This run uses the IHP SG13G2 PDK with a modified .lib file. The gates' delay, capacitance and power values were changed, so the results differ from those of the original IHP SG13G2. The other PDK files (.lef, .gds, wire RC) are unchanged.

$ cat src/rtl/codificador_pt2262.sv
// PT2262-compatible remote-control encoder: 8 address trits plus 4 data bits,
// serialised as pulse-width symbols followed by a sync gap, repeated while te is high.
module codificador_pt2262 #(
    parameter int unsigned ALPHA_CYC = 250,
    parameter int unsigned MIN_WORDS = 4
) (
    input  logic       clk,
    input  logic       reset,
    input  logic [7:0] A_01,
    input  logic [7:0] A_F,
    input  logic [3:0] D,
    input  logic       te,
    output logic       cod_o,
    output logic       busy
);

    typedef enum logic [1:0] {IDLE, BIT, SYNC} state_t;

    localparam logic [15:0] PRE_MAX = 16'(ALPHA_CYC - 1);
    localparam logic [3:0]  MIN_W   = 4'(MIN_WORDS);

    state_t      state_q, state_d;
    logic [15:0] pre_q, pre_d;
    logic [6:0]  acnt_q, acnt_d;
    logic [3:0]  bidx_q, bidx_d;
    logic [3:0]  wcnt_q, wcnt_d;
    logic [23:0] sr_q, sr_d;
    logic        cod_q, cod_d;
    logic        busy_q, busy_d;

    logic        tick;
    logic [3:0]  wcnt_inc;
    logic        half_long;
    logic [3:0]  hi_len;

    // Each trit is stored as {first half long, second half long}: 0=00, 1=11, F=01.
    function automatic logic [23:0] load_word(input logic [7:0] a01, input logic [7:0] af,
                                              input logic [3:0] d);
        logic [23:0] w;
        w = '0;
        for (int unsigned k = 0; k < 4; k++)
            w[2*k +: 2] = {d[k], d[k]};
        for (int unsigned i = 0; i < 8; i++)
            w[2*(i+4) +: 2] = af[i] ? 2'b01 : {a01[i], a01[i]};
        return w;
    endfunction

    always_ff @(posedge clk or negedge reset) begin
        if (!reset) begin
            state_q <= IDLE;
            pre_q   <= '0;
            acnt_q  <= '0;
            bidx_q  <= '0;
            wcnt_q  <= '0;
            sr_q    <= '0;
            cod_q   <= 1'b0;
            busy_q  <= 1'b0;
        end else begin
            state_q <= state_d;
            pre_q   <= pre_d;
            acnt_q  <= acnt_d;
            bidx_q  <= bidx_d;
            wcnt_q  <= wcnt_d;
            sr_q    <= sr_d;
            cod_q   <= cod_d;
            busy_q  <= busy_d;
        end
    end

    always_comb begin
        state_d  = state_q;
        pre_d    = pre_q;
        acnt_d   = acnt_q;
        bidx_d   = bidx_q;
        wcnt_d   = wcnt_q;
        sr_d     = sr_q;
        tick     = (pre_q == PRE_MAX);
        wcnt_inc = (wcnt_q == 4'd15) ? 4'd15 : wcnt_q + 4'd1;

        case (state_q)
            IDLE: begin
                pre_d  = '0;
                acnt_d = '0;
                bidx_d = '0;
                if (te) begin
                    sr_d    = load_word(A_01, A_F, D);
                    wcnt_d  = '0;
                    state_d = BIT;
                end
            end
            BIT: begin
                if (!tick) begin
                    pre_d = pre_q + 16'd1;
                end else begin
                    pre_d = '0;
                    if (acnt_q == 7'd31) begin
                        acnt_d = '0;
                        sr_d   = {sr_q[21:0], 2'b00};
                        if (bidx_q == 4'd11) begin
                            bidx_d  = '0;
                            state_d = SYNC;
                        end else begin
                            bidx_d = bidx_q + 4'd1;
                        end
                    end else begin
                        acnt_d = acnt_q + 7'd1;
                    end
                end
            end
            SYNC: begin
                if (!tick) begin
                    pre_d = pre_q + 16'd1;
                end else begin
                    pre_d = '0;
                    if (acnt_q == 7'd127) begin
                        acnt_d = '0;
                        wcnt_d = wcnt_inc;
                        if (te || (wcnt_inc < MIN_W)) begin
                            sr_d    = load_word(A_01, A_F, D);
                            state_d = BIT;
                        end else begin
                            state_d = IDLE;
                        end
                    end else begin
                        acnt_d = acnt_q + 7'd1;
                    end
                end
            end
            default: state_d = IDLE;
        endcase
    end

    // Outputs are derived from the next position so the registered level lines up with it.
    always_comb begin
        half_long = acnt_d[4] ? sr_d[22] : sr_d[23];
        hi_len    = half_long ? 4'd12 : 4'd4;
        cod_d     = 1'b0;
        case (state_d)
            BIT:     cod_d = (acnt_d[3:0] < hi_len);
            SYNC:    cod_d = (acnt_d < 7'd4);
            default: cod_d = 1'b0;
        endcase
        busy_d = (state_d != IDLE);
    end

    assign cod_o = cod_q;
    assign busy  = busy_q;

endmodule

$ cat config.mk
export PLATFORM = ihp-sg13g2
export DESIGN_NAME = codificador_pt2262
export DESIGN_NICKNAME = d
export VERILOG_FILES = /design/src/rtl/codificador_pt2262.sv
export SDC_FILE = /design/constraint.sdc
export NUM_CORES = 1
export LEC_CHECK = 0
export BUFFER_PORTS_ARGS = -buffer_cell sg13g2_buf_2
export CAP_MARGIN = 20
export CELL_PAD_IN_SITES_DETAIL_PLACEMENT = 1
export CELL_PAD_IN_SITES_GLOBAL_PLACEMENT = 2
export CORE_MARGIN = 20
export CORE_UTILIZATION = 36
export CTS_CLUSTER_DIAMETER = 40
export DETAILED_ROUTE_END_ITERATION = 12
export LIB_FILES = /design/modified/sg13g2_stdcell_typ_1p20V_25C.lib
export PLACE_DENSITY_LB_ADDON = 0.1
export SKIP_LAST_GASP = 1
export SYNTH_ARGS = -nofsm -noshare
export SYNTH_HDL_FRONTEND = slang
export SYNTH_SLANG_ARGS = --single-unit
$ cat constraint.sdc
create_clock -name clk -period 1.5 [get_ports clk]
set_clock_uncertainty 0.05 [all_clocks]
set_input_delay 0.15 -clock clk [delete_from_list [all_inputs] [get_ports clk]]
set_output_delay 0.15 -clock clk [all_outputs]
set_load 0.02 [all_outputs]
$ cat ihp-sg13g2_excerpts/config.mk
# From ihp-sg13g2/config.mk (excerpt)
# The design's config.mk overrides what is set with ?=.
export DONT_USE_CELLS += \
sg13g2_lgcp_1 \
sg13g2_sighold \
sg13g2_slgcp_1 \
sg13g2_dfrbp_2
export MIN_ROUTING_LAYER    ?= Metal2
export MAX_ROUTING_LAYER    ?= Metal5
$ cat ihp-sg13g2_excerpts/tech.lef
# From ihp-sg13g2/lef/sg13g2_tech.lef (excerpt)
LAYER Metal1
  TYPE ROUTING ;
  DIRECTION HORIZONTAL ;
  PITCH 0.42 ;
  WIDTH 0.16 ;
END Metal1
LAYER Metal2
  TYPE ROUTING ;
  DIRECTION VERTICAL ;
  PITCH 0.48 ;
  WIDTH 0.20 ;
END Metal2
LAYER Metal3
  TYPE ROUTING ;
  DIRECTION HORIZONTAL ;
  PITCH 0.42 ;
  WIDTH 0.20 ;
END Metal3
LAYER Metal4
  TYPE ROUTING ;
  DIRECTION VERTICAL ;
  PITCH 0.48 ;
  WIDTH 0.20 ;
END Metal4
LAYER Metal5
  TYPE ROUTING ;
  DIRECTION HORIZONTAL ;
  PITCH 0.42 ;
  WIDTH 0.20 ;
END Metal5
# From ihp-sg13g2/lef/sg13g2_stdcell.lef (excerpt)
SITE CoreSite
  CLASS CORE ;
  SIZE 0.48 BY 3.78 ;
END CoreSite
$ cat ihp-sg13g2_excerpts/setRC.tcl
# From ihp-sg13g2/setRC.tcl (excerpt)
# Resistance in kohm and capacitance in pF, per um of wire. Final timing uses extracted values instead.
set_layer_rc -layer Metal2 -resistance 2.53519E-03 -capacitance 1.69121E-04
set_layer_rc -layer Metal3 -resistance 1.54329E-03 -capacitance 1.82832E-04
set_layer_rc -layer Metal4 -resistance 6.31424E-04 -capacitance 1.66454E-04
set_layer_rc -layer Metal5 -resistance 6.84051E-04 -capacitance 8.57431E-05
set_wire_rc -signal -resistance 2.07259E-03 -capacitance 1.73072E-04
set_wire_rc -clock -resistance 2.48603E-03 -capacitance 1.44812E-04
$ cat ihp-sg13g2_excerpts/modified/cells.lib
/* modified .lib: these are not the original PDK's values */
/* An excerpt, not the whole library; the values are the modified ones that the flow read. It holds,
   for a selection of cell families, the type with the most total area after synthesis (run 1). It
   also covers part of the worst setup path after synthesis (run 1). Delay tables are given for some
   arcs of that path, cut to the rows and columns near its slews and loads. Where several tables fit
   an arc's edges, the slowest sets its delay; tables that set no delay on this path are left out.
   The other tables are samples, cut to their first index points. Everything else is left out. */
/* /design/modified/sg13g2_stdcell_typ_1p20V_25C.lib (modified) */
library (sg13g2_stdcell_typ_1p20V_25C) {
  delay_model : table_lookup;
  capacitive_load_unit (1,pf);
  leakage_power_unit : "1pW";
  time_unit : "1ns";
  voltage_unit : "1V";
  input_threshold_pct_fall : 50;
  input_threshold_pct_rise : 50;
  nom_voltage : 1.2;
  output_threshold_pct_fall : 50;
  output_threshold_pct_rise : 50;
  slew_lower_threshold_pct_fall : 20;
  slew_lower_threshold_pct_rise : 20;
  slew_upper_threshold_pct_fall : 80;
  slew_upper_threshold_pct_rise : 80;
  power_lut_template (POWER_7x7ds1) {
    variable_1 : input_transition_time;
    variable_2 : total_output_net_capacitance;
  }
  lu_table_template (TIMING_DELAY_7x7ds1) {
    variable_1 : input_net_transition;
    variable_2 : total_output_net_capacitance;
  }
  power_lut_template (passive_POWER_7x1ds1) {
    variable_1 : input_transition_time;
  }
  cell (sg13g2_a22oi_1) {
    area : 10.8486;
    cell_leakage_power : 231.905;
    pin (Y) {
      direction : "output";
      function : "!((A1*A2)+(B1*B2))";
      max_capacitance : 0.3;
      timing () {
        related_pin : "B1";
        timing_sense : negative_unate;
        timing_type : combinational;
        when : "(A1 * !A2)";
        cell_fall (TIMING_DELAY_7x7ds1) {
          index_1 ("0.0186, 0.0966");
          index_2 ("0.001, 0.0234");
          values ( \
            "0.0385037, 0.129873", \
            "0.0637724, 0.16638" \
          );
        }
      }
      internal_power () {
        related_pin : "B2";
        rise_power (POWER_7x7ds1) {
          index_1 ("0.0186, 0.0966, 0.174");
          index_2 ("0.001, 0.0234, 0.039");
          values ( \
            "0.00354938, 0.00388454, 0.00386836", \
            "0.00318616, 0.00357439, 0.00365726", \
            "0.00325804, 0.00354777, 0.00353606" \
          );
        }
      }
    }
    pin (A1) {
      direction : "input";
      capacitance : 0.0037864;
    }
    pin (A2) {
      direction : "input";
      capacitance : 0.00377674;
    }
    pin (B1) {
      direction : "input";
      capacitance : 0.0037062;
    }
    pin (B2) {
      direction : "input";
      capacitance : 0.00367878;
    }
  }
  cell (sg13g2_and2_1) {
    area : 9.072;
    cell_leakage_power : 229.809;
    pin (X) {
      direction : "output";
      function : "(A*B)";
      max_capacitance : 0.3;
    }
    pin (A) {
      direction : "input";
      capacitance : 0.00335618;
    }
    pin (B) {
      direction : "input";
      capacitance : 0.00334768;
    }
  }
  cell (sg13g2_and3_1) {
    area : 12.7008;
    pin (X) {
      direction : "output";
      function : "(A*B*C)";
      max_capacitance : 0.3;
      timing () {
        related_pin : "A";
        timing_sense : positive_unate;
        timing_type : combinational;
        cell_rise (TIMING_DELAY_7x7ds1) {
          index_1 ("0.174, 0.3294");
          index_2 ("0.001, 0.0234, 0.039");
          values ( \
            "0.156437, 0.240302, 0.288117", \
            "0.19273, 0.279097, 0.327001" \
          );
        }
      }
    }
    pin (A) {
      direction : "input";
      capacitance : 0.00334715;
    }
    pin (B) {
      direction : "input";
      capacitance : 0.00331902;
    }
    pin (C) {
      direction : "input";
      capacitance : 0.00332967;
    }
  }
  cell (sg13g2_buf_1) {
    area : 7.2576;
    cell_leakage_power : 154.444;
    pin (X) {
      direction : "output";
      function : "A";
      max_capacitance : 0.3;
    }
    pin (A) {
      direction : "input";
      capacitance : 0.00230866;
    }
  }
  cell (sg13g2_buf_4) {
    area : 14.5152;
    pin (X) {
      direction : "output";
      function : "A";
      max_capacitance : 1.2;
      timing () {
        related_pin : "A";
        timing_sense : positive_unate;
        timing_type : combinational;
        cell_rise (TIMING_DELAY_7x7ds1) {
          index_1 ("0.0186, 0.0966");
          index_2 ("0.001, 0.0936, 0.156");
          values ( \
            "0.0751145, 0.15526, 0.201924", \
            "0.119316, 0.200715, 0.247136" \
          );
        }
      }
    }
    pin (A) {
      direction : "input";
      capacitance : 0.00377619;
    }
  }
  cell (sg13g2_dfrbpq_1) {
    area : 48.9888;
    cell_leakage_power : 658.566;
    pin (Q) {
      direction : "output";
      function : "IQ";
      max_capacitance : 0.3;
      timing () {
        related_pin : "CLK";
        timing_sense : non_unate;
        timing_type : rising_edge;
        cell_rise (TIMING_DELAY_7x7ds1) {
          index_1 ("0.0186, 0.0966, 0.174");
          index_2 ("0.001, 0.0234");
          values ( \
            "0.128176, 0.181676", \
            "0.158984, 0.212956", \
            "0.180033, 0.233905" \
          );
        }
      }
    }
    pin (CLK) {
      direction : "input";
      capacitance : 0.00415452;
      internal_power () {
        rise_power (passive_POWER_7x1ds1) {
          index_1 ("0.0186, 0.0966, 0.174");
          values ( \
            "0.0101631, 0.00980766, 0.00983195" \
          );
        }
      }
    }
    pin (D) {
      direction : "input";
      capacitance : 0.00212943;
    }
    pin (RESET_B) {
      direction : "input";
      capacitance : 0.00762999;
    }
    ff (IQ,IQN) {
      clear : "RESET_B'";
      clocked_on : "CLK";
      next_state : "D";
    }
  }
  cell (sg13g2_inv_1) {
    area : 5.4432;
    cell_leakage_power : 140.497;
    pin (Y) {
      direction : "output";
      function : "!(A)";
      max_capacitance : 0.3;
      timing () {
        related_pin : "A";
        timing_sense : negative_unate;
        timing_type : combinational;
        cell_rise (TIMING_DELAY_7x7ds1) {
          index_1 ("0.0186, 0.0966");
          index_2 ("0.001, 0.0234, 0.039");
          values ( \
            "0.0156292, 0.0645216, 0.0973841", \
            "0.0302734, 0.096808, 0.13098" \
          );
        }
      }
    }
    pin (A) {
      direction : "input";
      capacitance : 0.00375636;
    }
  }
  cell (sg13g2_mux2_1) {
    area : 18.144;
    cell_leakage_power : 561.653;
    pin (X) {
      direction : "output";
      function : "(!S*A0)+(S*A1)";
      max_capacitance : 0.3;
      timing () {
        related_pin : "A1";
        timing_sense : positive_unate;
        timing_type : combinational;
        cell_rise (TIMING_DELAY_7x7ds1) {
          index_1 ("0.0186, 0.0966, 0.174, 0.3294");
          index_2 ("0.001, 0.0234");
          values ( \
            "0.0636204, 0.126577", \
            "0.0919168, 0.15628", \
            "0.110889, 0.177425", \
            "0.137727, 0.208928" \
          );
        }
      }
    }
    pin (A0) {
      direction : "input";
      capacitance : 0.00411521;
    }
    pin (A1) {
      direction : "input";
      capacitance : 0.00426922;
    }
    pin (S) {
      direction : "input";
      capacitance : 0.00747446;
    }
  }
  cell (sg13g2_nand2_1) {
    area : 7.2576;
    cell_leakage_power : 108.057;
    pin (Y) {
      direction : "output";
      function : "!(A*B)";
      max_capacitance : 0.3;
    }
    pin (A) {
      direction : "input";
      capacitance : 0.00297251;
    }
    pin (B) {
      direction : "input";
      capacitance : 0.00306746;
    }
  }
  cell (sg13g2_nand4_1) {
    area : 10.8864;
    pin (Y) {
      direction : "output";
      function : "!(A*B*C*D)";
      max_capacitance : 0.3;
      timing () {
        related_pin : "C";
        timing_sense : negative_unate;
        timing_type : combinational;
        cell_fall (TIMING_DELAY_7x7ds1) {
          index_1 ("0.0186, 0.0966, 0.174");
          index_2 ("0.001, 0.0234");
          values ( \
            "0.0657275, 0.213405", \
            "0.0870172, 0.238295", \
            "0.101893, 0.259931" \
          );
        }
      }
    }
    pin (A) {
      direction : "input";
      capacitance : 0.00295716;
    }
    pin (B) {
      direction : "input";
      capacitance : 0.00310065;
    }
    pin (C) {
      direction : "input";
      capacitance : 0.00311994;
    }
    pin (D) {
      direction : "input";
      capacitance : 0.00308932;
    }
  }
  cell (sg13g2_nor2_1) {
    area : 7.2576;
    cell_leakage_power : 98.679;
    pin (Y) {
      direction : "output";
      function : "!(A+B)";
      max_capacitance : 0.3;
    }
    pin (A) {
      direction : "input";
      capacitance : 0.0040137;
    }
    pin (B) {
      direction : "input";
      capacitance : 0.00385316;
    }
  }
  cell (sg13g2_nor4_2) {
    area : 21.7728;
    pin (Y) {
      direction : "output";
      function : "!(A+B+C+D)";
      max_capacitance : 0.6;
      timing () {
        related_pin : "C";
        timing_sense : negative_unate;
        timing_type : combinational;
        cell_rise (TIMING_DELAY_7x7ds1) {
          index_1 ("0.0966, 0.174");
          index_2 ("0.001, 0.0468");
          values ( \
            "0.114013, 0.388703", \
            "0.129769, 0.412748" \
          );
        }
      }
    }
    pin (A) {
      direction : "input";
      capacitance : 0.00760172;
    }
    pin (B) {
      direction : "input";
      capacitance : 0.00754665;
    }
    pin (C) {
      direction : "input";
      capacitance : 0.00748712;
    }
    pin (D) {
      direction : "input";
      capacitance : 0.00730484;
    }
  }
  cell (sg13g2_o21ai_1) {
    area : 9.072;
    cell_leakage_power : 131.706;
    pin (Y) {
      direction : "output";
      function : "!((A1+A2)*B1)";
      max_capacitance : 0.3;
      timing () {
        related_pin : "A1";
        timing_sense : negative_unate;
        timing_type : combinational;
        cell_rise (TIMING_DELAY_7x7ds1) {
          index_1 ("0.0186, 0.0966, 0.174");
          index_2 ("0.001, 0.0234");
          values ( \
            "0.0461206, 0.154303", \
            "0.0657903, 0.176662", \
            "0.07858, 0.195798" \
          );
        }
      }
      internal_power () {
        related_pin : "B1";
        rise_power (POWER_7x7ds1) {
          index_1 ("0.0186, 0.0966");
          index_2 ("0.001, 0.0234, 0.039");
          values ( \
            "0.0014327, 0.00186716, 0.00186071", \
            "0.00130295, 0.00166749, 0.00170045" \
          );
        }
      }
    }
    pin (A1) {
      direction : "input";
      capacitance : 0.00330412;
    }
    pin (A2) {
      direction : "input";
      capacitance : 0.00327379;
    }
    pin (B1) {
      direction : "input";
      capacitance : 0.00314544;
    }
  }
  cell (sg13g2_or4_1) {
    area : 14.5152;
    cell_leakage_power : 222.155;
    pin (X) {
      direction : "output";
      function : "(A+B+C+D)";
      max_capacitance : 0.3;
      timing () {
        related_pin : "A";
        timing_sense : positive_unate;
        timing_type : combinational;
        cell_rise (TIMING_DELAY_7x7ds1) {
          index_1 ("0.0186, 0.0966");
          index_2 ("0.001, 0.0234");
          values ( \
            "0.041881, 0.0850584", \
            "0.0685906, 0.111673" \
          );
        }
      }
    }
    pin (A) {
      direction : "input";
      capacitance : 0.00320893;
    }
    pin (B) {
      direction : "input";
      capacitance : 0.00309647;
    }
    pin (C) {
      direction : "input";
      capacitance : 0.00305584;
    }
    pin (D) {
      direction : "input";
      capacitance : 0.00295404;
    }
  }
  cell (sg13g2_xor2_1) {
    area : 14.5152;
    cell_leakage_power : 303.1;
    pin (X) {
      direction : "output";
      function : "(A^B)";
      max_capacitance : 0.3;
      timing () {
        related_pin : "A";
        timing_sense : non_unate;
        timing_type : combinational;
        cell_rise (TIMING_DELAY_7x7ds1) {
          index_1 ("0.0186, 0.0966");
          index_2 ("0.001, 0.0234, 0.039");
          values ( \
            "0.0452192, 0.146814, 0.216395", \
            "0.0672515, 0.172301, 0.242109" \
          );
        }
      }
    }
    pin (A) {
      direction : "input";
      capacitance : 0.00827319;
    }
    pin (B) {
      direction : "input";
      capacitance : 0.00739528;
    }
  }
}
Results with the modified .lib:
Yosys cells after proc, flatten, opt, wreduce, memory -nomap -nowiden. Index checks and enable logic that the tools add are counted.

Output and inout port bits: 2. Flip-flop bits (word level): 59. Latch bits: 0. Logic and storage cells: 84. Input bits: 23. Bits in writable memories: 0. Memories: 0. Memory bits (read-only): 0.

Shift-type cells: 0. Bitwise gates (word level): 0. $add $sub $neg: 4. Mux-type cells: 42. Reductions and logical operators: 11. Multiply operators: 0. Magnitude comparators: 3. Equality and inequality tests: 15. Div/mod/pow operators: 0.

Operators with widths (count): $mux W24 (6); $pmux W24 S3 (1); $mux W4 (8); $pmux W16 S2 (1); $mux W2 (14); $mux W7 (4); $pmux W7 S3 (1); $add A16 B1 Y16 const B (1); $eq A16 B8 Y1 const B (1); $mux W16 (1); $pmux W4 S2 (2); $ne A2 B2 Y1 const B (6); $add A4 B1 Y4 const B (2); $eq A4 B4 Y1 const B (2); $reduce_bool A2 Y1 (4); $add A7 B1 Y7 const B (1); $eq A7 B5 Y1 const B (1); $eq A7 B7 Y1 const B (1); $lt A7 B3 Y1 const B (1); $reduce_and A7 Y1 (1); $pmux W2 S3 (1); $eq A2 B1 Y1 const B (2); $eq A2 B2 Y1 const B (2); $lt A4 B3 Y1 const B (1); 9 further kinds (10).

Depth between registers and ports, before layout. Gate-level depths: netlist (run 1).

Depth in word-level cells: 12. Depth in mapped cells: 10. Mapped depth without buffers: 7.

Least setup slack after synthesis (run 1). No wires, ideal clock.

Path kind: reg-to-reg. From: reg pre_q[5]. To: reg cod_q, in the netlist cod_o. Setup time: 0.103 ns. Clock period less this slack: 1.533 ns. Slack: -0.033 ns. Path buffers: 2. Cell stages (with the launch flop): 10. Arrival: 1.379 ns. Cell sequence: dfrbpq_1 -> nand4_1 -> nor4_2 -> and3_1 -> buf_4 -> a22oi_1 -> buf_4 -> a221oi_1 -> mux2_1 -> a22oi_1.

Cells in the longest elaborated chain, start to end: 7.

RTL lines: from (decl) (line 23) `logic [15:0] pre_q, pre_d;`; from (signal assigned) (line 60) `pre_q <= pre_d;`; $eq A16 B8 Y1 (*) (line 77) `tick = (pre_q == PRE_MAX);`; $mux W24 (tied with other cells) (line 111) `if (!tick) begin`; $pmux W24 S3 or $pmux W7 S3 (tied branches) (line 80) `case (state_q)`; $mux W1 (line 135) `half_long = acnt_d[4] ? sr_d[22] : sr_d[23];`; $mux W4 (line 136) `hi_len = half_long ? 4'd12 : 4'd4;`; $lt A4 B4 Y1 (line 139) `BIT: cod_d = (acnt_d[3:0] < hi_len);`; $pmux W1 S2 (*) (line 138) `case (state_d)`; named net cod_d (line 28) `logic cod_q, cod_d;`; to (signal assigned) (line 65) `cod_q <= cod_d;`; to (decl) (line 28).

Mark *: on every way through the listed nets, which the timed path passes. The rest lies on a longest branch. The select of a mux whose other input is x is not followed. A chain may end at the register's enable or synchronous reset.

Final worst setup path (run 1).
From: reg pre_q[8]. To: reg cod_q, in the netlist cod_o.

The elaborated chain is that of the path after synthesis.

Use of the excerpt's cells after synthesis (run 1).
Cells by type: dfrbpq_1 (count 55, area 2694.4 um^2); o21ai_1 (count 35, area 317.5 um^2); a22oi_1 (count 29, area 314.6 um^2); nor2_1 (count 41, area 297.6 um^2); nand2_1 (count 27, area 196.0 um^2); mux2_1 (count 7, area 127.0 um^2); inv_1 (count 23, area 125.2 um^2); nand4_1 (count 11, area 119.8 um^2); xor2_1 (count 7, area 101.6 um^2); buf_1 (count 12, area 87.1 um^2); and2_1 (count 7, area 63.5 um^2); and3_1 (count 4, area 50.8 um^2); buf_4 (count 3, area 43.5 um^2); or4_1 (count 2, area 29.0 um^2); nor4_2 (count 1, area 21.8 um^2); types not in the excerpt (14) (count 81, area 823.7 um^2); total (count 345, area 5413.1 um^2).

Slew, load and delay along the worst setup path after synthesis (run 1). No wires, ideal clock.

Path kind: reg-to-reg. Clock arrival at the launching flip-flop: 0.0000 ns.

Arc by arc: dfrbpq_1 (pins CLK->Q, edges rise->rise, slew at the input 0.0000 ns, fanout 5, load capacitance 0.0159 pF, cell delay 0.1563 ns); nand4_1 (pins C->Y, edges rise->fall, slew at the input 0.0609 ns, fanout 3, load capacitance 0.0144 pF, cell delay 0.1670 ns); nor4_2 (pins C->Y, edges fall->rise, slew at the input 0.1602 ns, fanout 6, load capacitance 0.0190 pF, cell delay 0.2376 ns); and3_1 (pins A->X, edges rise->rise, slew at the input 0.2250 ns, fanout 1, load capacitance 0.0039 pF, cell delay 0.1795 ns); buf_4 (pins A->X, edges rise->rise, slew at the input 0.0449 ns, fanout 9, load capacitance 0.0328 pF, cell delay 0.1177 ns); a22oi_1 (pins B1->Y, edges rise->fall, slew at the input 0.0532 ns, fanout 1, load capacitance 0.0036 pF, cell delay 0.0610 ns); buf_4 (pins A->X, edges fall->fall, slew at the input 0.0543 ns, fanout 9, load capacitance 0.0306 pF, cell delay 0.1063 ns); a221oi_1 (pins A2->Y, edges fall->rise, slew at the input 0.0413 ns, fanout 2, load capacitance 0.0082 pF, cell delay 0.1875 ns); mux2_1 (pins A1->X, edges rise->rise, slew at the input 0.1674 ns, fanout 1, load capacitance 0.0039 pF, cell delay 0.1178 ns); a22oi_1 (pins B1->Y, edges rise->fall, slew at the input 0.0358 ns, fanout 1, load capacitance 0.0021 pF, cell delay 0.0489 ns).

Arrival: 1.3795 ns. Required time: 1.3468 ns. Slack: -0.0327 ns.

Results with the modified .lib:
==> impl_metrics.py, run 1 <==
metrics = {
    "status": {
        "status": "finished, final reports clean",
    },
    "logic_synthesis": {
        "ys_types": 29,
        "syn-num-nets": 368,
        "ys_seq_elements": 55,
        "netlist_area_sq_mm": 0.00541,
        "synth-seq-area-share_pct": 49.8,
        "synth_top_area_share_pct": 49.8,
        "yosys_warnings": 1,
        "yosys.area.top_type": "dfrbpq_1",
        "syn_avg_cell_area_sq_um": 15.7,
        "yosys-top-cells-area": "dfrbpq_1 50%, o21ai_1 5.9%, a22oi_1 5.8%, nor2_1 5.5%, nand2_1 3.6%",
        "synthCells": 345,
        "synth_ff_type": "dfrbpq_1",
    },
    "hold_path": {
        "hp-class": "in -> reg",
    },
    "sta": {
        "rsz0062_at_grt": "true",
        "drv_fanout": 0,
        "fin_crit_sh_pct": 97.6,
        "layout_min_cycle_time_ps": 1460,
        "setup-violations-final": 0,
        "tightest_slew_ps": 312,
        "drv_slew": 0,
        "fmax_mhz": 683,
        "tns_ps": 0,
        "hold_viol_final": 0,
        "relSlewSlack_pct": 87.5,
    },
    "clocking": {
        "clock-root-buffer": "buf_4",
        "clockBufferDepth": 2,
        "cts_sinks": 55,
        "path_clk_slew_ps": 70,
        "insertion_delay_ps": 270,
        "tritoncts": "done",
        "cts_buffers": 9,
        "h-tree-depth": 3,
    },
    "drt": {
        "wl_per_cell_microns": 24.5,
        "firstDrtPassIters": 4,
        "drt_iter0_drc": 88,
        "postRouteAntennaNets": 0,
        "wirelength_mm": 11.2,
        "viasPerCell": 5.99,
        "via_count": 2743,
        "drc": 0,
    },
    "power": {
        "power.density_mw_per_mm2": 383,
        "p_leak_uw": 0.816,
        "ir_worst_vdd_uv": 5260,
    },
    "layout": {
        "fin_util_pct": 46.0,
        "diodes": 0,
        "layout_commonest_cell": "buf_1",
        "syn2layout_area_growth_pct": 21.9,
        "drive_gt1_share_pct": 12.9,
        "stdcell_count": 458,
        "layout.nets": 482,
        "final_cell_mix": "60 x buf_1, 55 x dfrbpq_1, 40 x nor2_1",
    },
    "critical_path": {
        "cp_max_fo": 3,
        "cp_data_arrival_time_ps": 1570,
        "end_kind": "flip-flop",
        "crit_type": "reg -> reg",
        "required_ps": 1610,
        "critPathLaunchType": "flip-flop",
    },
    "place": {
        "dp.cells": 419,
        "io_buffers": 24,
        "hpwl_mm": 8.66,
        "gp_congestion": 0.486,
    },
    "die": {
        "die_x_microns": 163,
        "tap_cells": 0,
        "coreArea_sq_mm": 0.0143,
        "dieArea_sq_mm": 0.0265,
        "dieHeight_microns": 163,
        "initial_core_util_pct": 37.7,
        "std_cell_rows": 31,
        "ios": 25,
    },
    "job": {
        "drv_cap": 0,
    },
    "global_route": {
        "overflow": 0,
        "grt_pass1_wl_mm": 17.7,
        "antenna_found_initial": 0,
        "grt_pass1_vias": 2911,
        "grt_max_degree": 9,
        "grtUsageTotal_pct": 5.81,
    },
}
## cell usage after synthesis, types with 6 or more instances
cell type  instances
a21oi_1           13
a22oi_1           29
and2_1             7
buf_1             12
dfrbpq_1          55
inv_1             23
mux2_1             7
nand2_1           27
nand2b_1          16
nand3_1           15
nand4_1           11
nor2_1            41
nor3_1            10
o21ai_1           35
xnor2_1            6
xor2_1             7
## state kept, by name, indices dropped and copies added, names as in the netlist
| signal | count |
|---|---|
| busy | 1 |
| cod_o | 1 |
| sr_q | 20 |
| wcnt_q | 4 |
| pre_q | 16 |
| bidx_q | 4 |
| state_q | 2 |
| acnt_q | 7 |
## cells by family after synthesis
family / after synthesis / synth area share (%)
AND/OR/NAND/NOR: 148 / 24.0
AO/OA/AOI/OAI: 82 / 15.1
flip-flops: 55 / 49.8
buffers and inverters: 40 / 5.33
XOR/XNOR: 13 / 3.49
multiplexers: 7 / 2.35
## critical path: stages (launching register included)
cell      delay [ps]
dfrbpq_1         180
nor4_1           180
and3_2           200
buf_2             90
buf_1            110
and3_1           170
a22oi_1           90
a21oi_1           90
nand4_1          110
a22oi_1           90
## power breakdown
group / switching [uW] / internal [uW]
clock network: 398 / 247
logic: 47.8 / 52.2
registers: 0.590 / 1780
## routing by layer
layer / global-route usage, % / wire, microns
Metal5: 0 / 0
Metal3: 9.38 / 4820
Metal4: 0 / 90
Metal2: 14.5 / 6300
## what timing repair did
action                                  CTS  global route
endpoints found under the setup margin   24            32
setup buffers                             3             7
endpoints found under the hold margin    10             6
gates resized for setup                   1             8
hold buffers                             13             6
pin swaps                                 3             3
## final timing paths
kind                                           start                    to  slack [ps]  cells after the start
worst min register to register    sr_q[22]$_DFF_PN0_    sr_q[22]$_DFF_PN0_         200                      2
worst max register to register  pre_q[8]$_DFFE_PN0P_       cod_o$_DFF_PN0_          40                      9
worst min-delay path                          A_F[2]  sr_q[13]$_DFFE_PN0P_          20                      3
worst max-delay path            pre_q[8]$_DFFE_PN0P_       cod_o$_DFF_PN0_          40                      9
max in group asynchronous                      reset  sr_q[20]$_DFFE_PN0P_         860                      3
min in group asynchronous                      reset  state_q[1]$_DFF_PN0_          90                      1
## per-stage QoR
step           hold slack, ps  total power (uW)  area (sq um)  setup slack [ps]
2_1_floorplan             168              1830          5420             -3.45
3_3_place_gp              187              1890          6000             -44.8
3_5_place_dp              192              1890          6000             -40.7
4_1_cts                  1.58              2540          6410              3.01
5_1_grt                  4.57              2600          6600             -54.4
6_report                 18.1              2530          6600              35.5
## cell type report
class	instances	area (sq um)
fill	1027	7740
multi-input combinational	250	2450
clock buffer	10	145
timing repair buffer	120	1180
sequential	55	2690
inverter	23	125
(Power assumes the default switching activity.)
==> inputs of run 2 (changes only) <==
CORE_UTILIZATION = 40   (was 36)
MAX_ROUTING_LAYER = Metal4   (was not set)
clock period = 1.4 ns   (was 1.5 ns; I/O delays follow)
Results with the modified .lib:
==> run 2 against run 1 <==
Net effect:
- the flow now finishes with violations (negative setup slack)
- clock-buffer cell count unchanged
- via count increased by 3.0%
- largest cell class unchanged
- cell area increased by 5.4%
- global-route usage increased by 3.3 points
- sequential share of layout area decreased by 2.1 points
- flip-flop and latch count unchanged
- hold slack improved by 7.4 ps
- clock power increased by 5.0%
- non-clock buffer count increased by 17
- final cell count increased by 3.7%
- first-iteration DRC count increased by 80%
==> impl_metrics.py, run 2 (same netlist as run 1, synthesis figures left out) <==
metrics = {
    "critical_path": {
        "cp_top_family": "simple AND/OR/NAND/NOR gates",
        "crit_chain": "and4_1 > and2_1 > and3_2 > buf_1 > buf_8 > a221oi_1 > mux2_1 > a22oi_1",
        "end_kind": "flip-flop",
        "reg2reg_slack_ps": -20,
        "slowest_stage": "and4_1",
        "max_stage_delay_ps": 250,
        "r2r-start": "acnt_q[2]$_DFF_PN0_",
        "cp_max_fo": 4,
        "required_ps": 1510,
        "crit_type": "reg -> reg",
        "critPathLaunchType": "flip-flop",
        "reg2reg_depth": 8,
        "cp_data_arrival_time_ps": 1530,
        "startpoint": "acnt_q[2]$_DFF_PN0_",
        "reg2reg_to": "cod_o$_DFF_PN0_",
        "path_buf_inv": 2,
    },
    "die": {
        "dieHeight_microns": 156,
        "die_x_microns": 156,
        "tap_cells": 0,
        "std_cell_rows": 30,
        "coreArea_sq_mm": 0.0132,
        "ios": 25,
        "dieArea_sq_mm": 0.0244,
        "initial_core_util_pct": 41.1,
    },
    "sta": {
        "fmax_mhz": 702,
        "hold_viol_final": 0,
        "drv_slew": 0,
        "rsz0062_at_grt": "true",
        "tightest_slew_ps": 327,
        "setup-violations-final": 3,
        "relSlewSlack_pct": 86.9,
        "fin_crit_sh_pct": 102,
        "setup_ws_ps": -24.5,
        "drv_fanout": 0,
        "layout_min_cycle_time_ps": 1420,
    },
    "global_route": {
        "gr-usage-metal4_pct": 0.0760,
        "use_metal2_pct": 17.7,
        "metal3_usage_pct": 9.56,
        "overflow": 0,
        "antenna_found_initial": 0,
        "grt_pass1_vias": 2962,
        "grt_pass1_wl_mm": 18.4,
        "busiest_layer": "Metal2",
        "grt_max_degree": 9,
        "grtUsageTotal_pct": 9.15,
    },
    "place": {
        "io_buffers": 24,
        "hpwl_mm": 8.68,
        "dp.cells": 430,
        "pre_cts_ws_ps": -116,
        "gp_congestion": 0.611,
    },
    "layout": {
        "fin_util_pct": 52.8,
        "stdcell_count": 475,
        "layout_commonest_cell": "buf_1",
        "final_cell_mix": "61 x buf_1, 54 x dfrbpq_1, 40 x buf_2",
        "syn2layout_area_growth_pct": 28.5,
        "reg.largest.list": "sr_q: 20 flops, pre_q: 16 flops, acnt_q: 7 flops",
        "drive_gt1_share_pct": 17.9,
        "largest_reg_flops": 20,
        "layout.nets": 499,
        "largest-register": "sr_q",
        "diodes": 0,
    },
    "drt": {
        "drc": 0,
        "wl_per_cell_microns": 24.5,
        "viasPerCell": 5.95,
        "via_count": 2824,
        "drt_iter0_drc": 158,
        "wirelength_mm": 11.6,
        "postRouteAntennaNets": 0,
        "firstDrtPassIters": 4,
    },
    "job": {
        "drv_cap": 0,
    },
    "clocking": {
        "insertion_delay_ps": 260,
        "tritoncts": "done",
        "cts_sinks": 55,
        "clockBufferDepth": 2,
        "path_clk_slew_ps": 70,
        "h-tree-depth": 3,
        "clock-root-buffer": "buf_4",
        "cts_buffers": 9,
    },
    "status": {
        "violations": "negative setup slack",
        "status": "complete, but fails checks",
    },
    "power": {
        "p_total_uw": 2700,
        "power.density_mw_per_mm2": 389,
        "p_leak_uw": 0.651,
        "ir_worst_vdd_uv": 3950,
    },
    "hold_path": {
        "hp-start": "A_F[6]",
        "hp-class": "in -> reg",
        "holdPathStages": 3,
        "whs_endpoint": "sr_q[20]$_DFFE_PN0P_",
    },
}
run 2: worst register-to-register path: stages, from the launching register on:
cell and delay [ps]:
dfrbpq_1 170, and4_1 250, and2_1 140, and3_2 190, buf_1 120, buf_8 90, a221oi_1 80, mux2_1 150
a22oi_1 90
run 2: what timing repair did:
| action | 4_1_cts | 5_1_grt |
|---|---|---|
| setup buffers | 8 | 8 |
| pin swaps | 27 | 23 |
| setup endpoints to repair | 32 | 39 |
| gates resized for setup | 16 | 26 |
| hold buffers | 19 | 3 |
| endpoints found under the hold margin | 12 | 3 |
run 2: report_power, final:
group	switching (uW)	internal (uW)
logic	53.4	60.8
clock network	413	265
registers	0.546	1910
run 2: routing by layer:
metal   wire (microns)  share of wire [%]
Metal2            6770                 58
Metal4             244                2.1
Metal3            4610                 40
Metal5               0                  0
run 2: through the flow:
step                TNS [ps]  hold WS [ps]  area, sq um
floorplan               -298           158         5440
global placement       -1110           182         6090
detailed placement     -2410           193         6090
CTS                     -729          1.67         6730
global route           -2700          2.67         6960
finish                 -56.8          25.4         6960
run 2: worst max path at each step:
| stage | end | slack, ps | depth (start not counted) |
|---|---|---|---|
| 2_1_floorplan | pre_q[15]$_DFFE_PN0P_ | -100 | 9 |
| 3_3_place_gp | sr_q[1]$_DFFE_PN0P_ | -70 | 7 |
| 3_5_place_dp | sr_q[1]$_DFFE_PN0P_ | -120 | 7 |
| 4_1_cts | cod_o$_DFF_PN0_ | -80 | 7 |
| 5_1_grt | cod_o$_DFF_PN0_ | -140 | 7 |
| 6_report | cod_o$_DFF_PN0_ | -20 | 8 |
run 2: layout make-up:
| type | count | area (sq um) |
|---|---|---|
| multi-input cells | 250 | 2520 |
| fillers | 917 | 6220 |
| inverters | 23 | 127 |
| flip-flops and latches | 55 | 2700 |
| clock buffers | 10 | 145 |
| repair buffers | 137 | 1470 |
==> inputs of run 3 (changes only) <==
PLACE_DENSITY = 0.78   (was not set)
PLACE_DENSITY_LB_ADDON = not set   (was 0.1)
Results with the modified .lib:
==> run 3 against run 2 <==
Net effect:
- the flow now finishes without violations
- register-to-register slack better by 50 ps
- sequential share of layout area shrank 0.13 points
- clock-buffer cell count unchanged
- critical endpoint is now sr_q[16]$_DFFE_PN0P_
- largest cell class unchanged
==> impl_metrics.py, run 3 (same netlist as run 1, synthesis figures left out) <==
metrics = {
    "sta": {
        "relSlewSlack_pct": 86.8,
        "drv_fanout": 0,
        "hold_viol_final": 0,
        "setup-violations-final": 0,
        "rsz0062_at_grt": "true",
        "fin_crit_sh_pct": 98.1,
        "tns_ps": 0,
        "setup_ws_ps": 26.2,
        "tightest_slew_ps": 331,
        "drv_slew": 0,
        "layout_min_cycle_time_ps": 1370,
        "fmax_mhz": 728,
    },
    "critical_path": {
        "cp_top_family": "simple AND/OR/NAND/NOR gates",
        "r2r-start": "pre_q[5]$_DFFE_PN0P_",
        "path_buf_inv": 4,
        "crit_type": "reg -> reg",
        "reg2reg_depth": 10,
        "crit_chain": "nand4_1 > buf_4 > buf_1 > or4_1 > nor4_2 > a22oi_1 > or2_2 > buf_8 > buf_16 > o21ai_1",
        "max_stage_delay_ps": 170,
        "cp_data_arrival_time_ps": 1490,
        "required_ps": 1520,
        "reg2reg_slack_ps": 30,
        "critPathLaunchType": "flip-flop",
        "reg2reg_to": "sr_q[16]$_DFFE_PN0P_",
        "slowest_stage": "dfrbpq_2",
        "end_kind": "flip-flop",
        "cp_max_fo": 8,
    },
    "layout": {
        "final_cell_mix": "71 x buf_1, 51 x dfrbpq_1, 40 x nor2_1",
        "largest-register": "sr_q",
        "layout_commonest_cell": "buf_1",
        "layout.nets": 506,
        "largest_reg_flops": 20,
        "diodes": 0,
        "stdcell_count": 482,
        "reg.largest.list": "sr_q: 20 flops, pre_q: 16 flops, acnt_q: 7 flops",
        "syn2layout_area_growth_pct": 29.2,
        "drive_gt1_share_pct": 16.8,
    },
    "die": {
        "dieHeight_microns": 156,
        "initial_core_util_pct": 41.1,
        "std_cell_rows": 30,
        "ios": 25,
        "tap_cells": 0,
        "coreArea_sq_mm": 0.0132,
        "dieArea_sq_mm": 0.0244,
        "die_x_microns": 156,
    },
    "clocking": {
        "tritoncts": "done",
        "cts_sinks": 55,
        "clockBufferDepth": 2,
        "cts_buffers": 9,
        "clock-root-buffer": "buf_4",
        "insertion_delay_ps": 270,
        "path_clk_slew_ps": 70,
        "h-tree-depth": 3,
    },
    "hold_path": {
        "hp-class": "in -> reg",
        "whs_endpoint": "sr_q[18]$_DFFE_PN0P_",
        "hp-start": "A_F[5]",
        "holdPathStages": 3,
    },
    "power": {
        "power.density_mw_per_mm2": 389,
        "ir_worst_vdd_uv": 4580,
        "p_leak_uw": 0.644,
    },
    "global_route": {
        "grt_max_degree": 9,
        "grt_pass1_wl_mm": 19.0,
        "overflow": 0,
        "busiest_layer": "Metal2",
        "grt_pass1_vias": 3096,
        "metal3_usage_pct": 10.2,
        "grtUsageTotal_pct": 9.37,
        "antenna_found_initial": 0,
        "use_metal2_pct": 17.7,
        "gr-usage-metal4_pct": 0,
    },
    "place": {
        "gp_congestion": 0.623,
        "dp.cells": 434,
        "io_buffers": 24,
        "pre_cts_ws_ps": -110,
        "hpwl_mm": 8.50,
    },
    "drt": {
        "route.metal4.wl_microns": 200,
        "postRouteAntennaNets": 0,
        "wl_per_cell_microns": 24.7,
        "viasPerCell": 6.08,
        "wirelength_mm": 11.9,
        "firstDrtPassIters": 4,
        "wl_metal2_mm": 6.75,
        "wl_metal3_mm": 4.94,
        "drc": 0,
        "drt_iter0_drc": 137,
        "via_count": 2931,
    },
    "status": {
        "status": "finished, final reports clean",
    },
    "job": {
        "drv_cap": 0,
    },
}
## run 3: stage by stage
stage	total power [uW]	util, %	hold WS, ps	area (sq um)
after CTS	2740	51.1	0.988	6730
after global routing	2810	53.1	14.4	6990
after global placement	2020	46.7	186	6150
after floorplan	1960	-	158	5440
final	2720	53.1	24.2	6990
after detailed placement	2020	46.8	201	6160
## run 3: final cells by class
type | instances | area, sq um
inverters | 23 | 125
clock buffers | 10 | 145
multi-input cells | 250 | 2520
flip-flops and latches | 55 | 2700
repair buffers | 144 | 1510
fillers | 898 | 6180
## run 3: worst max path at each step
stage                              start                     to  slack [ps]  depth (start not counted)
floorplan           state_q[0]$_DFF_PN0_  pre_q[15]$_DFFE_PN0P_        -100                          9
detailed placement  pre_q[1]$_DFFE_PN0P_   sr_q[18]$_DFFE_PN0P_        -110                          9
global placement    pre_q[7]$_DFFE_PN0P_    sr_q[1]$_DFFE_PN0P_         -10                          8
global route        pre_q[7]$_DFFE_PN0P_        cod_o$_DFF_PN0_         -90                          9
finish              pre_q[5]$_DFFE_PN0P_   sr_q[16]$_DFFE_PN0P_          30                         10
CTS                 pre_q[5]$_DFFE_PN0P_  pre_q[15]$_DFFE_PN0P_           1                          8
## run 3: worst reg2reg max path, stage by stage, from the launching register on
cell      delay, ps
dfrbpq_2        170
nand4_1          90
buf_4           110
buf_1            70
or4_1           160
nor4_2          170
a22oi_1         100
or2_2           120
buf_8            90
buf_16           80
o21ai_1          60
## run 3: what timing repair did
item / in CTS / in global routing
setup buffers: 4 / 12
hold endpoints to repair: 14 / 2
hold buffers: 21 / 2
pin swaps: 6 / 23
resized for setup: 15 / 23
setup endpoints to repair: 31 / 36
## run 3: power by group
part           internal (uW)  switching, uW
Clock                    265            429
Combinational           63.7           54.5
Sequential              1910          0.693
## run 3: layer usage
metal   part of all wire (%)  vias up
Metal1                     -     1536
Metal2                    57     1353
Metal3                    42       42
Metal4                   1.7        0
Metal5                     0        -
